**src/rtl/noc_injector.sv**
```systemverilog
// noc_injector: turns a word stream into HEAD/BODY/TAIL flits for a
// credit-flow-controlled link. A small FIFO decouples the source from the
// link. A packet of N words leaves as one HEAD flit carrying the
// destination, then N-1 BODY flits, then a TAIL flit. Each flit spends one
// downstream credit.
module noc_injector #(
  parameter int DATA_W     = 7,
  parameter int DEST_W     = 4,
  parameter int FIFO_DEPTH = 4,
  parameter int CREDITS    = 4
) (
  input  logic              clk,
  input  logic              rst,
  input  logic              req_valid,
  output logic              req_ready,
  input  logic [DEST_W-1:0] req_dest,
  input  logic [DATA_W-1:0] req_data,
  input  logic              req_last,
  input  logic              credit_in,
  output logic              out_enable,
  output logic [1:0]        out_kind,
  output logic [DATA_W-1:0] out_data,
  output logic              credit_err,
  output logic [15:0]       flit_count
);

  localparam int PTR_W  = $clog2(FIFO_DEPTH);
  localparam int CNT_W  = PTR_W + 1;
  localparam int CRED_W = $clog2(CREDITS + 1);

  typedef struct packed {
    logic [DEST_W-1:0] dest;
    logic              last;
    logic [DATA_W-1:0] data;
  } entry_t;

  typedef enum logic [0:0] {IDLE, BODY} state_t;

  typedef enum logic [1:0] {
    KIND_NONE = 2'b00,
    KIND_HEAD = 2'b01,
    KIND_BODY = 2'b10,
    KIND_TAIL = 2'b11
  } kind_t;

  entry_t            mem [FIFO_DEPTH];
  logic [PTR_W-1:0]  wr_ptr, rd_ptr;
  logic [CNT_W-1:0]  count;
  logic [CRED_W-1:0] credits;
  logic              first_word;
  logic [DEST_W-1:0] pkt_dest;
  state_t            state, state_next;
  kind_t             kind_q, kind_next;
  logic [DATA_W-1:0] data_next;
  logic              push, pop, emit;
  entry_t            head;
  entry_t            wr_entry;

  assign req_ready = (count < CNT_W'(FIFO_DEPTH));
  assign push      = req_valid && req_ready;
  assign head      = mem[rd_ptr];
  assign out_kind  = kind_q;

  // Later words of a packet reuse the destination captured with its first word.
  assign wr_entry.dest = first_word ? req_dest : pkt_dest;
  assign wr_entry.last = req_last;
  assign wr_entry.data = req_data;

  // Buffer storage: written on accept only.
  // NOTE: the storage array has no reset; count/pointers alone define validity,
  // so clearing it would just cost a wide reset network.
  always_ff @(posedge clk) begin
    if (push) mem[wr_ptr] <= wr_entry;
  end

  // FIFO pointers, occupancy and packet-start tracking.
  // NOTE: sequential state uses non-blocking assignments so every register
  // samples the pre-edge values regardless of process ordering.
  always_ff @(posedge clk) begin
    if (rst) begin
      wr_ptr     <= '0;
      rd_ptr     <= '0;
      count      <= '0;
      first_word <= 1'b1;
      pkt_dest   <= '0;
    end else begin
      if (push) begin
        wr_ptr     <= wr_ptr + PTR_W'(1);
        first_word <= req_last;
        if (first_word) pkt_dest <= req_dest;
      end
      if (pop) rd_ptr <= rd_ptr + PTR_W'(1);
      case ({push, pop})
        2'b10:   count <= count + CNT_W'(1);
        2'b01:   count <= count - CNT_W'(1);
        default: ;
      endcase
    end
  end

  // Emit decision: HEAD without popping in IDLE, then one entry per flit in BODY.
  // NOTE: every signal gets a default first so no path can infer a latch.
  always_comb begin
    state_next = state;
    kind_next  = KIND_NONE;
    data_next  = '0;
    pop        = 1'b0;
    emit       = 1'b0;
    if ((count != '0) && (credits != '0)) begin
      emit = 1'b1;
      if (state == IDLE) begin
        kind_next  = KIND_HEAD;
        data_next  = DATA_W'(head.dest);
        state_next = BODY;
      end else begin
        pop       = 1'b1;
        data_next = head.data;
        if (head.last) begin
          kind_next  = KIND_TAIL;
          state_next = IDLE;
        end else begin
          kind_next  = KIND_BODY;
        end
      end
    end
  end

  // FSM state register; reset abandons any partial packet.
  always_ff @(posedge clk) begin
    if (rst) state <= IDLE;
    else     state <= state_next;
  end

  // Registered link outputs and the wrapping flit counter.
  always_ff @(posedge clk) begin
    if (rst) begin
      out_enable <= 1'b0;
      kind_q     <= KIND_NONE;
      out_data   <= '0;
      flit_count <= '0;
    end else begin
      out_enable <= emit;
      kind_q     <= kind_next;
      out_data   <= data_next;
      if (emit) flit_count <= flit_count + 16'd1;
    end
  end

  // Credit counter; a return with the counter already full is an overflow.
  always_ff @(posedge clk) begin
    if (rst) begin
      credits    <= CRED_W'(CREDITS);
      credit_err <= 1'b0;
    end else begin
      case ({emit, credit_in})
        2'b10: credits <= credits - CRED_W'(1);
        2'b01: begin
          if (credits == CRED_W'(CREDITS)) credit_err <= 1'b1;
          else                             credits    <= credits + CRED_W'(1);
        end
        default: ;
      endcase
    end
  end

endmodule

```
**config.mk**
```make
export PLATFORM = asap7
export DESIGN_NAME = noc_injector
export DESIGN_NICKNAME = d
export VERILOG_FILES = /design/src/rtl/noc_injector.sv
export SDC_FILE = /design/constraint.sdc
export NUM_CORES = 1
export LEC_CHECK = 0
export BUFFER_PORTS_ARGS = -buffer_cell BUFx2_ASAP7_75t_R
export CAP_MARGIN = 20
export CORE_MARGIN = 2.5
export CORE_UTILIZATION = 40
export CORNER = BC
export CTS_CLUSTER_DIAMETER = 40
export DETAILED_ROUTE_END_ITERATION = 10
export MAX_ROUTING_LAYER = M5
export SLEW_MARGIN = 0
export SYNTH_ARGS = -nofsm -noshare
export SYNTH_HDL_FRONTEND = slang
export SYNTH_SLANG_ARGS = --single-unit
```
**constraint.sdc**
```tcl
# times in ps, capacitances in fF
create_clock -name clk -period 230 [get_ports clk]
set_input_delay 0 -clock clk [delete_from_list [all_inputs] [get_ports clk]]
set_output_delay 0 -clock clk [all_outputs]
set_load 0.5 [all_outputs]
```
==> results of run 1 <==
## cell usage after synthesis (2+ instances only)
library cell	number
OA211x2	32
AND4x1	8
OA21x2	24
NAND2x1	57
INVx1	61
AO21x1	35
AND2x2	14
BUFx2	22
AND3x1	22
NAND3x1	4
AND2x4	2
DFFHQNx1	93
XNOR2x2	4
OR4x1	8
OR3x1	25
BUFx3	4
OAI21x1	15
AOI21x1	5
BUFx6f	2
OR2x2	3
NOR2x1	19
## layout make-up
| type | count | area [um2] | share of cell area [%] |
|---|---|---|---|
| Tap cell | 88 | 2.57 | 3.65 |
| Clock inverter | 2 | 0.146 | 0.207 |
| Timing Repair Buffer | 100 | 7.55 | 10.7 |
| Inverter | 61 | 2.67 | 3.79 |
| Multi-Input combinational cell | 288 | 28.6 | 40.7 |
| Clock buffer | 14 | 1.69 | 2.40 |
| Sequential cell | 93 | 27.1 | 38.5 |
## flip-flops by register name, indices dropped and copies added, names as in the netlist, named ones only
signal,flops
mem,48
flit_count,16
credit_err,1
rd_ptr,2
first_word,1
out_data,7
wr_ptr,2
out_kind,2
credits,3
count,3
state,1
out_enable,1
pkt_dest,4
## power groups by stage
| stage | Sequential (mW) | Clock (mW) | Combinational (mW) |
|---|---|---|---|
| finish | 0.989 | 0.390 | 0.667 |
| global route | 0.998 | 0.414 | 0.705 |
| CTS | 0.991 | 0.395 | 0.669 |
| detailed placement | 1.02 | 0 | 0.635 |
| global placement | 1.01 | 0 | 0.633 |
| floorplan | 0.996 | 0 | 0.585 |
## through the flow
step                      setup WS, ps  instance area (um2)  instances  total power, mW  util [%]
after floorplan                   43.7                 60.8        471             1.58         -
after global placement            17.0                 65.1        583             1.65      44.7
after detailed placement          15.6                 65.1        583             1.65      44.7
after CTS                         15.3                 70.3        645             2.06      48.3
after global routing              8.60                 70.3        646             2.12      48.3
final                             15.1                 70.3        646             2.05      48.3
## placed cells by master (no fill, tap or decap), types with 3 or more instances in the layout
cell type,netlist,routed
OA21x2,24,24
AOI21x1,5,5
OR2x2,3,3
AND4x1,8,8
XNOR2x2,4,4
AND2x2,14,14
NOR2x1,19,19
BUFx3,4,8
OR4x1,8,8
NAND3x1,4,4
OR3x1,25,25
OA211x2,32,32
DFFHQNx1,93,93
AND3x1,22,22
BUFx2,22,91
OAI21x1,15,15
NAND2x1,57,57
AO21x1,35,35
BUFx4,0,9
INVx1,61,61
## cell families (layout without fill, tap and decap cells)
logic type | count (synthesis) | after routing | synth area share, %
xor gates and xnor gates | 6 | 6 | 1.61
and+or+nand+nor | 168 | 168 | 25.6
DFF | 93 | 93 | 44.6
AOI/OAI and AO/OA | 114 | 114 | 19.9
buffers and inverters | 90 | 177 | 8.28
## worst min-delay path by stage
stage	start	endpoint	slack (ps)	depth (start not counted)
2_1_floorplan	req_data[0]	mem[0][0]	4	1
3_3_place_gp	rst	credits[0]	18	2
3_5_place_dp	rst	credits[0]	19	2
4_1_cts	req_data[5]	mem[1][5]	0.3	5
5_1_grt	req_data[5]	mem[1][5]	0.4	5
6_report	req_data[3]	mem[2][3]	3	5
## repair_timing
item                                   CTS  global route
hold buffers                            46             1
endpoints found under the hold margin   70             1
setup endpoints to repair                0             0
## layer usage
layer	track usage, %	vias up	share of wire [%]
M3	9.10	166	47
M5	1.99	0	3.9
M7	-	-	0
M4	2.12	39	8.8
M6	-	0	0
M2	9.95	2197	40
M1	-	1732	-
## worst reg2reg max path, stage delays in order, from the launching register on
cell and delay (ps):
DFFHQNx1 54, AO33x2 52, OR3x1 56, OR3x1 35
AOI21x1 10
==> qor.csv, run 1 <==
metric,value,unit
status,"complete, no violations",
Row Count,44,
Combinational Power Share,32.6,%
share of cells above drive strength 1,36.2,%
vias per inst,6.40,
DP HPWL,781,um
RR Endpoint,flit_count[13],
Power Dens Cells,29100,mW/mm2
max incr delay on CP,54,ps
Tot GR Track Use,6.17,%
IO Pins,44,
Post-CTS Resized,0,
"setup slack, reg-to-reg",15,ps
htree depth,3,
Root Driver,BUFx4,
Hold Slack,2.74,ps
Final period util,93.4,%
post-synthesis sequential area ratio,44.6,%
slowest library cell on the worst path,DFFHQNx1,
Mapped Area,60.8,um2
post-synth cell types,33,
Reg power frac,48.3,%
Synth top area share,44.6,%
min cycle time layout,215,ps
total wire length,1.15,mm
top_reg_cell synth,DFFHQNx1,
clk sink count,93,
Yosys warning count,1,
TritonCTS clock tree,done,
critical path's most frequent cell,OR3x1,
Synth async-reset ratio,0,%
Psw,625,uW
total iterations of the first detailed-routing run,4,
IO Port Bufs,43,
Setup CP Type,flop to flop,
largest net degree at the start of global routing,33,
Min-Delay Path Class,primary input to flop,
core area,146,um2
Total Nets Final,569,
CP cell instances,AO33x2 -> OR3x1 -> OR3x1 -> AOI21x1,
Final Hold Fails,0,
leak pwr,43.1,nW
vias in the first global route,3865,
via total after detailed routing,4134,
synthesis-to-finish area growth,15.8,%
CP Capture Type,flop,
fillers,747,
Antenna Nets Post-Route,0,
Avg Inst Size Synth,0.129,um2
Seq cells post-synth,93,
worst vdd ir,6.67,mV
switching portion of total power,30.5,%
Synth area leaders,"DFFHQNx1 (45%), NAND2x1 (8.2%), OA211x2 (6.1%)",
max-slew violations,0,
worst-margin pin slew,85.0,ps
startpoint types,flop,
DIE HEIGHT,17.3,um
clock power share,19.1,%
Setup Skew,3.50,ps
Critical Path Start,count[2],
clock slew at reported path FFs,21,ps
Synth Instances,471,
Synth area leader,DFFHQNx1,
Int Pwr,1.42,mW
M4 WL,101,um
# DRC,0,
worst r2r src,count[2],
DR WL/cell,1.78,um
R2R cell count,4,
WL M2,464,um
chip width,17.3,um
M3 WL,537,um
"Setup violations, final",0,
Synth Net Count,487,
crit path DAT,255,ps
initial DRC count,154,
"CP delay by family, top",simple AND/OR/NAND/NOR gates,
maximum clock insertion buffer count,2,
WP depth,4,
final weighted congestion in routability-driven placement,0.560,
crit-path max FO,12,
GRT overflow,0,
CTS buffer count,9,
slew margin rel.,73.4,%
Critical Path RT,270,ps
Final TNS setup,0,ps
worst path bufs/invs,0,
max_cap viols,0,
maximum clock frequency,4650,MHz
"Setup Fix Bufs, Post-CTS",0,
Initial Util,41.7,%
crit path capture,flit_count[13],
Worst-Skew Late Latency,49,ps
diode count,0,
first-pass GRT wire length,1.85,mm
die area,300,um2
RSZ-0062 raised after global routing,false,
Power figures use the tool's default switching activity.
==> run 2, diff against run 1 <==
--- a/config.mk
+++ b/config.mk
@@ -8,3 +8,2 @@
 export BUFFER_PORTS_ARGS = -buffer_cell BUFx2_ASAP7_75t_R
-export CAP_MARGIN = 20
 export CORE_MARGIN = 2.5
==> constraint.sdc (replaced) <==
# times in ps, capacitances in fF
create_clock -name clk -period 230 [get_ports clk]
set_input_delay 46 -clock clk [delete_from_list [all_inputs] [get_ports clk]]
set_output_delay 46 -clock clk [all_outputs]
set_load 0.5 [all_outputs]
==> qor.csv, run 2 (synthesis results as in run 1) <==
metric,value,unit
Setup CP Type,flop to flop,
slew margin rel.,72.7,%
Antenna Nets Post-Route,0,
DR WL/cell,1.86,um
IO Pins,44,
Critical Path RT,271,ps
Worst-Skew Late Latency,49,ps
Min-Delay Path Class,primary input to flop,
GRT overflow,0,
chip width,17.3,um
Final Hold Fails,0,
Tot GR Track Use,5.88,%
most frequent cells in the layout,"DFFHQNx1 (93), INVx1 (61), NAND2x1 (57)",
biggest regs,"mem (48), flit_count (16), out_data (7)",
diode count,0,
max FFs per register,48,
worst-margin pin slew,87.4,ps
initial DRC count,111,
DP HPWL,799,um
maximum clock insertion buffer count,2,
crit-path max FO,14,
CTS buffer count,9,
vias per inst,6.55,
DIE HEIGHT,17.3,um
Final WS setup,13.9,ps
M2 Resource Use GR,9.81,%
share of cells above drive strength 1,30.9,%
"most common cell after layout, fill and taps aside",DFFHQNx1,
total iterations of the first detailed-routing run,4,
"Setup violations, final",0,
die area,300,um2
M4 Track Usage GR,2.47,%
"Setup Fix Bufs, Post-CTS",0,
min cycle time layout,216,ps
clk sink count,93,
CP Capture Type,flop,
Top reg by flops,mem,
synthesis-to-finish area growth,11.7,%
leak pwr,42.2,nW
Int Pwr,1.49,mW
GRT busiest layer,M2,
crit path DAT,257,ps
vias in the first global route,3591,
htree depth,3,
max_cap viols,0,
Hold Buf Count CTS,0,
Power Dens Cells,31200,mW/mm2
worst vdd ir,6.25,mV
Total Nets Final,526,
final weighted congestion in routability-driven placement,0.558,
TritonCTS clock tree,done,
Initial Util,41.7,%
max-slew violations,0,
core area,146,um2
Psw,627,uW
number of non-filler instances in the completed layout,603,
placed insts,587,
Post-CTS Resized,0,
largest net degree at the start of global routing,24,
Combinational Power Share,30.0,%
Hold Slack,10.9,ps
# DRC,0,
Reg power frac,46.5,%
Final TNS setup,0,ps
clock power share,23.4,%
IO Port Bufs,43,
M3 global-route usage,8.29,%
Final period util,94.0,%
maximum clock frequency,4630,MHz
Row Count,44,
switching portion of total power,29.6,%
first-pass GRT wire length,1.76,mm
startpoint types,flop,
pre-CTS worst setup slack,15.2,ps
RSZ-0062 raised after global routing,false,
via total after detailed routing,3951,
total wire length,1.12,mm
status,"complete, no violations",
Root Driver,BUFx4,
Setup Skew,3.23,ps
clock slew at reported path FFs,20,ps
## run 2: worst max-delay path, stage by stage, from the launching register on
cell and delay, ps:
DFFHQNx1 51, AO33x2 52, OR3x1 56, OR3x1 34, AOI21x1 10
## run 2: path summary, 6_finish.rpt
kind                                      from             end  slack [ps]  cells past startpoint
worst max register to register      credits[1]  flit_count[13]          14                      4
worst max-delay path                credits[1]  flit_count[13]          14                      4
worst min-delay path                       rst      credits[0]          11                      2
worst min register to register  flit_count[13]  flit_count[13]          42                      1
## run 2: per-layer routing
layer  share of wire (%)  wire, um  up-vias
M1                     -         -     1647
M2                    42       474     2137
M3                    46       515      129
M4                   8.3        93       38
M5                   3.3        37        0
M6                     0         0        0
M7                     0         0        -
## run 2: area by class of cell
class | count | area [um2]
Sequential cell | 93 | 27.1
Multi-Input combinational cell | 288 | 28.6
Tap cell | 88 | 2.57
Clock buffer | 14 | 2.33
Timing Repair Buffer | 57 | 4.42
Inverter | 61 | 2.67
Clock inverter | 2 | 0.175
Fill cell | 706 | 77.7
## run 2: stage by stage
step / power [mW] / util, % / area, um2
6_report: 2.12 / 46.6 / 67.9
2_1_floorplan: 1.58 / - / 60.8
3_5_place_dp: 1.65 / 44.9 / 65.4
5_1_grt: 2.19 / 46.6 / 67.9
3_3_place_gp: 1.65 / 44.9 / 65.4
4_1_cts: 2.13 / 46.6 / 67.9
## run 2: power groups by stage
stage               registers [mW]  clock network, mW  logic, mW
finish                       0.987              0.496      0.637
floorplan                    0.996                  0      0.585
global route                 0.996              0.519      0.672
detailed placement            1.01                  0      0.637
global placement              1.01                  0      0.633
CTS                          0.987              0.500      0.640
==> run 3, diff against run 2 <==
- clock period: 230 -> 200 ps (I/O delays scaled with it)
==> qor.csv, run 3 (synthesis results as in run 1) <==
metric,value,unit
"Power, Total",2.39,mW
DP HPWL,816,um
Total Nets Final,540,
Final period util,94.7,%
"Setup violations, final",0,
RR Endpoint,flit_count[13],
Reg power frac,46.8,%
slew margin rel.,76.2,%
max FFs per register,48,
Hold Buf Count CTS,0,
Tot GR Track Use,5.99,%
startpoint types,flop,
worst-margin pin slew,76.0,ps
Antenna Nets Post-Route,0,
first-pass GRT wire length,1.79,mm
crit path DAT,229,ps
DR WL/cell,1.79,um
diode count,0,
CP Capture Type,flop,
Final Hold Fails,0,
GRT overflow,0,
total wire length,1.11,mm
IO Port Bufs,43,
Int Pwr,1.68,mW
chip width,17.3,um
Setup CP Type,flop to flop,
share of cells above drive strength 1,32.7,%
hold path start,rst,
biggest regs,"mem (48), flit_count (16), out_data (7)",
"setup slack, reg-to-reg",11,ps
worst vdd ir,7.90,mV
Row Count,44,
Post-CTS Resized,0,
clock slew at reported path FFs,21,ps
leak pwr,43.4,nW
Post-Route Utilization,47.2,%
final weighted congestion in routability-driven placement,0.579,
Critical Path RT,240,ps
most frequent cells in the layout,"DFFHQNx1 (93), INVx1 (61), NAND2x1 (57)",
M3 WL,494,um
total iterations of the first detailed-routing run,2,
max-slew violations,0,
worst r2r src,count[2],
vias in the first global route,3650,
initial DRC count,114,
Top reg by flops,mem,
Worst-Skew Late Latency,49,ps
M4 WL,91,um
hold endpoint,credits[0],
Hold Crit Depth,2,
max_cap viols,0,
core area,146,um2
# DRC,0,
Combinational Power Share,32.7,%
Initial Util,41.7,%
IO Pins,44,
fillers,756,
switching portion of total power,29.8,%
Root Driver,BUFx4,
Power Dens Cells,34800,mW/mm2
maximum clock frequency,5280,MHz
"Setup Fix Bufs, Post-CTS",0,
"most common cell after layout, fill and taps aside",DFFHQNx1,
CTS buffer count,9,
crit-path max FO,12,
synthesis-to-finish area growth,13.2,%
vias per inst,6.37,
status,"complete, no violations",
TritonCTS clock tree,done,
htree depth,3,
min cycle time layout,189,ps
WL M2,476,um
R2R cell count,5,
clk sink count,93,
maximum clock insertion buffer count,2,
largest net degree at the start of global routing,29,
RSZ-0062 raised after global routing,false,
clock power share,20.5,%
die area,300,um2
via total after detailed routing,3933,
Psw,712,uW
DIE HEIGHT,17.3,um
Setup Skew,3.47,ps
Final TNS setup,0,ps
Min-Delay Path Class,primary input to flop,
[run 3: worst max-delay path: stages (launching register included)]
cell and delay (ps):
DFFHQNx1 51, AO33x2 45, OR3x1 23, BUFx3 22, OR3x1 27, AOI21x1 10
[run 3: cell type report]
cell class              count  area, um2  area share [%]
clock buffers              15       2.01            2.93
clock inverters             1     0.0729           0.106
inverters                  61       2.67            3.88
multi-input cells         288       28.6            41.6
flip-flops and latches     93       27.1            39.4
well taps                  88       2.57            3.73
repair buffers             71       5.70            8.29
[run 3: per-layer routing]
metal / track usage, % / part of all wire (%) / up-vias
M6: - / 0 / 0
M3: 8.47 / 45 / 137
M4: 2.24 / 8.2 / 39
M1: - / - / 1674
M7: - / 0 / -
M2: 10.0 / 43 / 2083
M5: 1.85 / 4.0 / 0
[run 3: metrics by stage]
step           hold WS [ps]  instance area, um2  worst slack, ps  instances
6_report               4.74                68.7             10.6        617
5_1_grt                2.08                68.7             4.68        617
4_1_cts                2.79                68.7             11.8        617
3_5_place_dp           41.5                66.7             11.5        601
3_3_place_gp           40.8                66.7             13.9        601
2_1_floorplan          39.3                60.8             13.7        471
[run 3: worst max path at each step]
stage,from,to,slack [ps]
3_5_place_dp,count[2],flit_count[13],11
4_1_cts,count[2],flit_count[13],12
6_report,count[2],flit_count[13],11
3_3_place_gp,count[2],flit_count[13],14
2_1_floorplan,count[2],count[1],14
5_1_grt,count[2],flit_count[13],5
[run 3: power by group through the flow]
stage | clock (mW) | sequential (mW) | combinational (mW)
2_1_floorplan | 0 | 1.15 | 0.673
3_3_place_gp | 0 | 1.15 | 0.779
3_5_place_dp | 0 | 1.15 | 0.782
4_1_cts | 0.498 | 1.12 | 0.787
5_1_grt | 0.517 | 1.13 | 0.826
6_report | 0.490 | 1.12 | 0.782
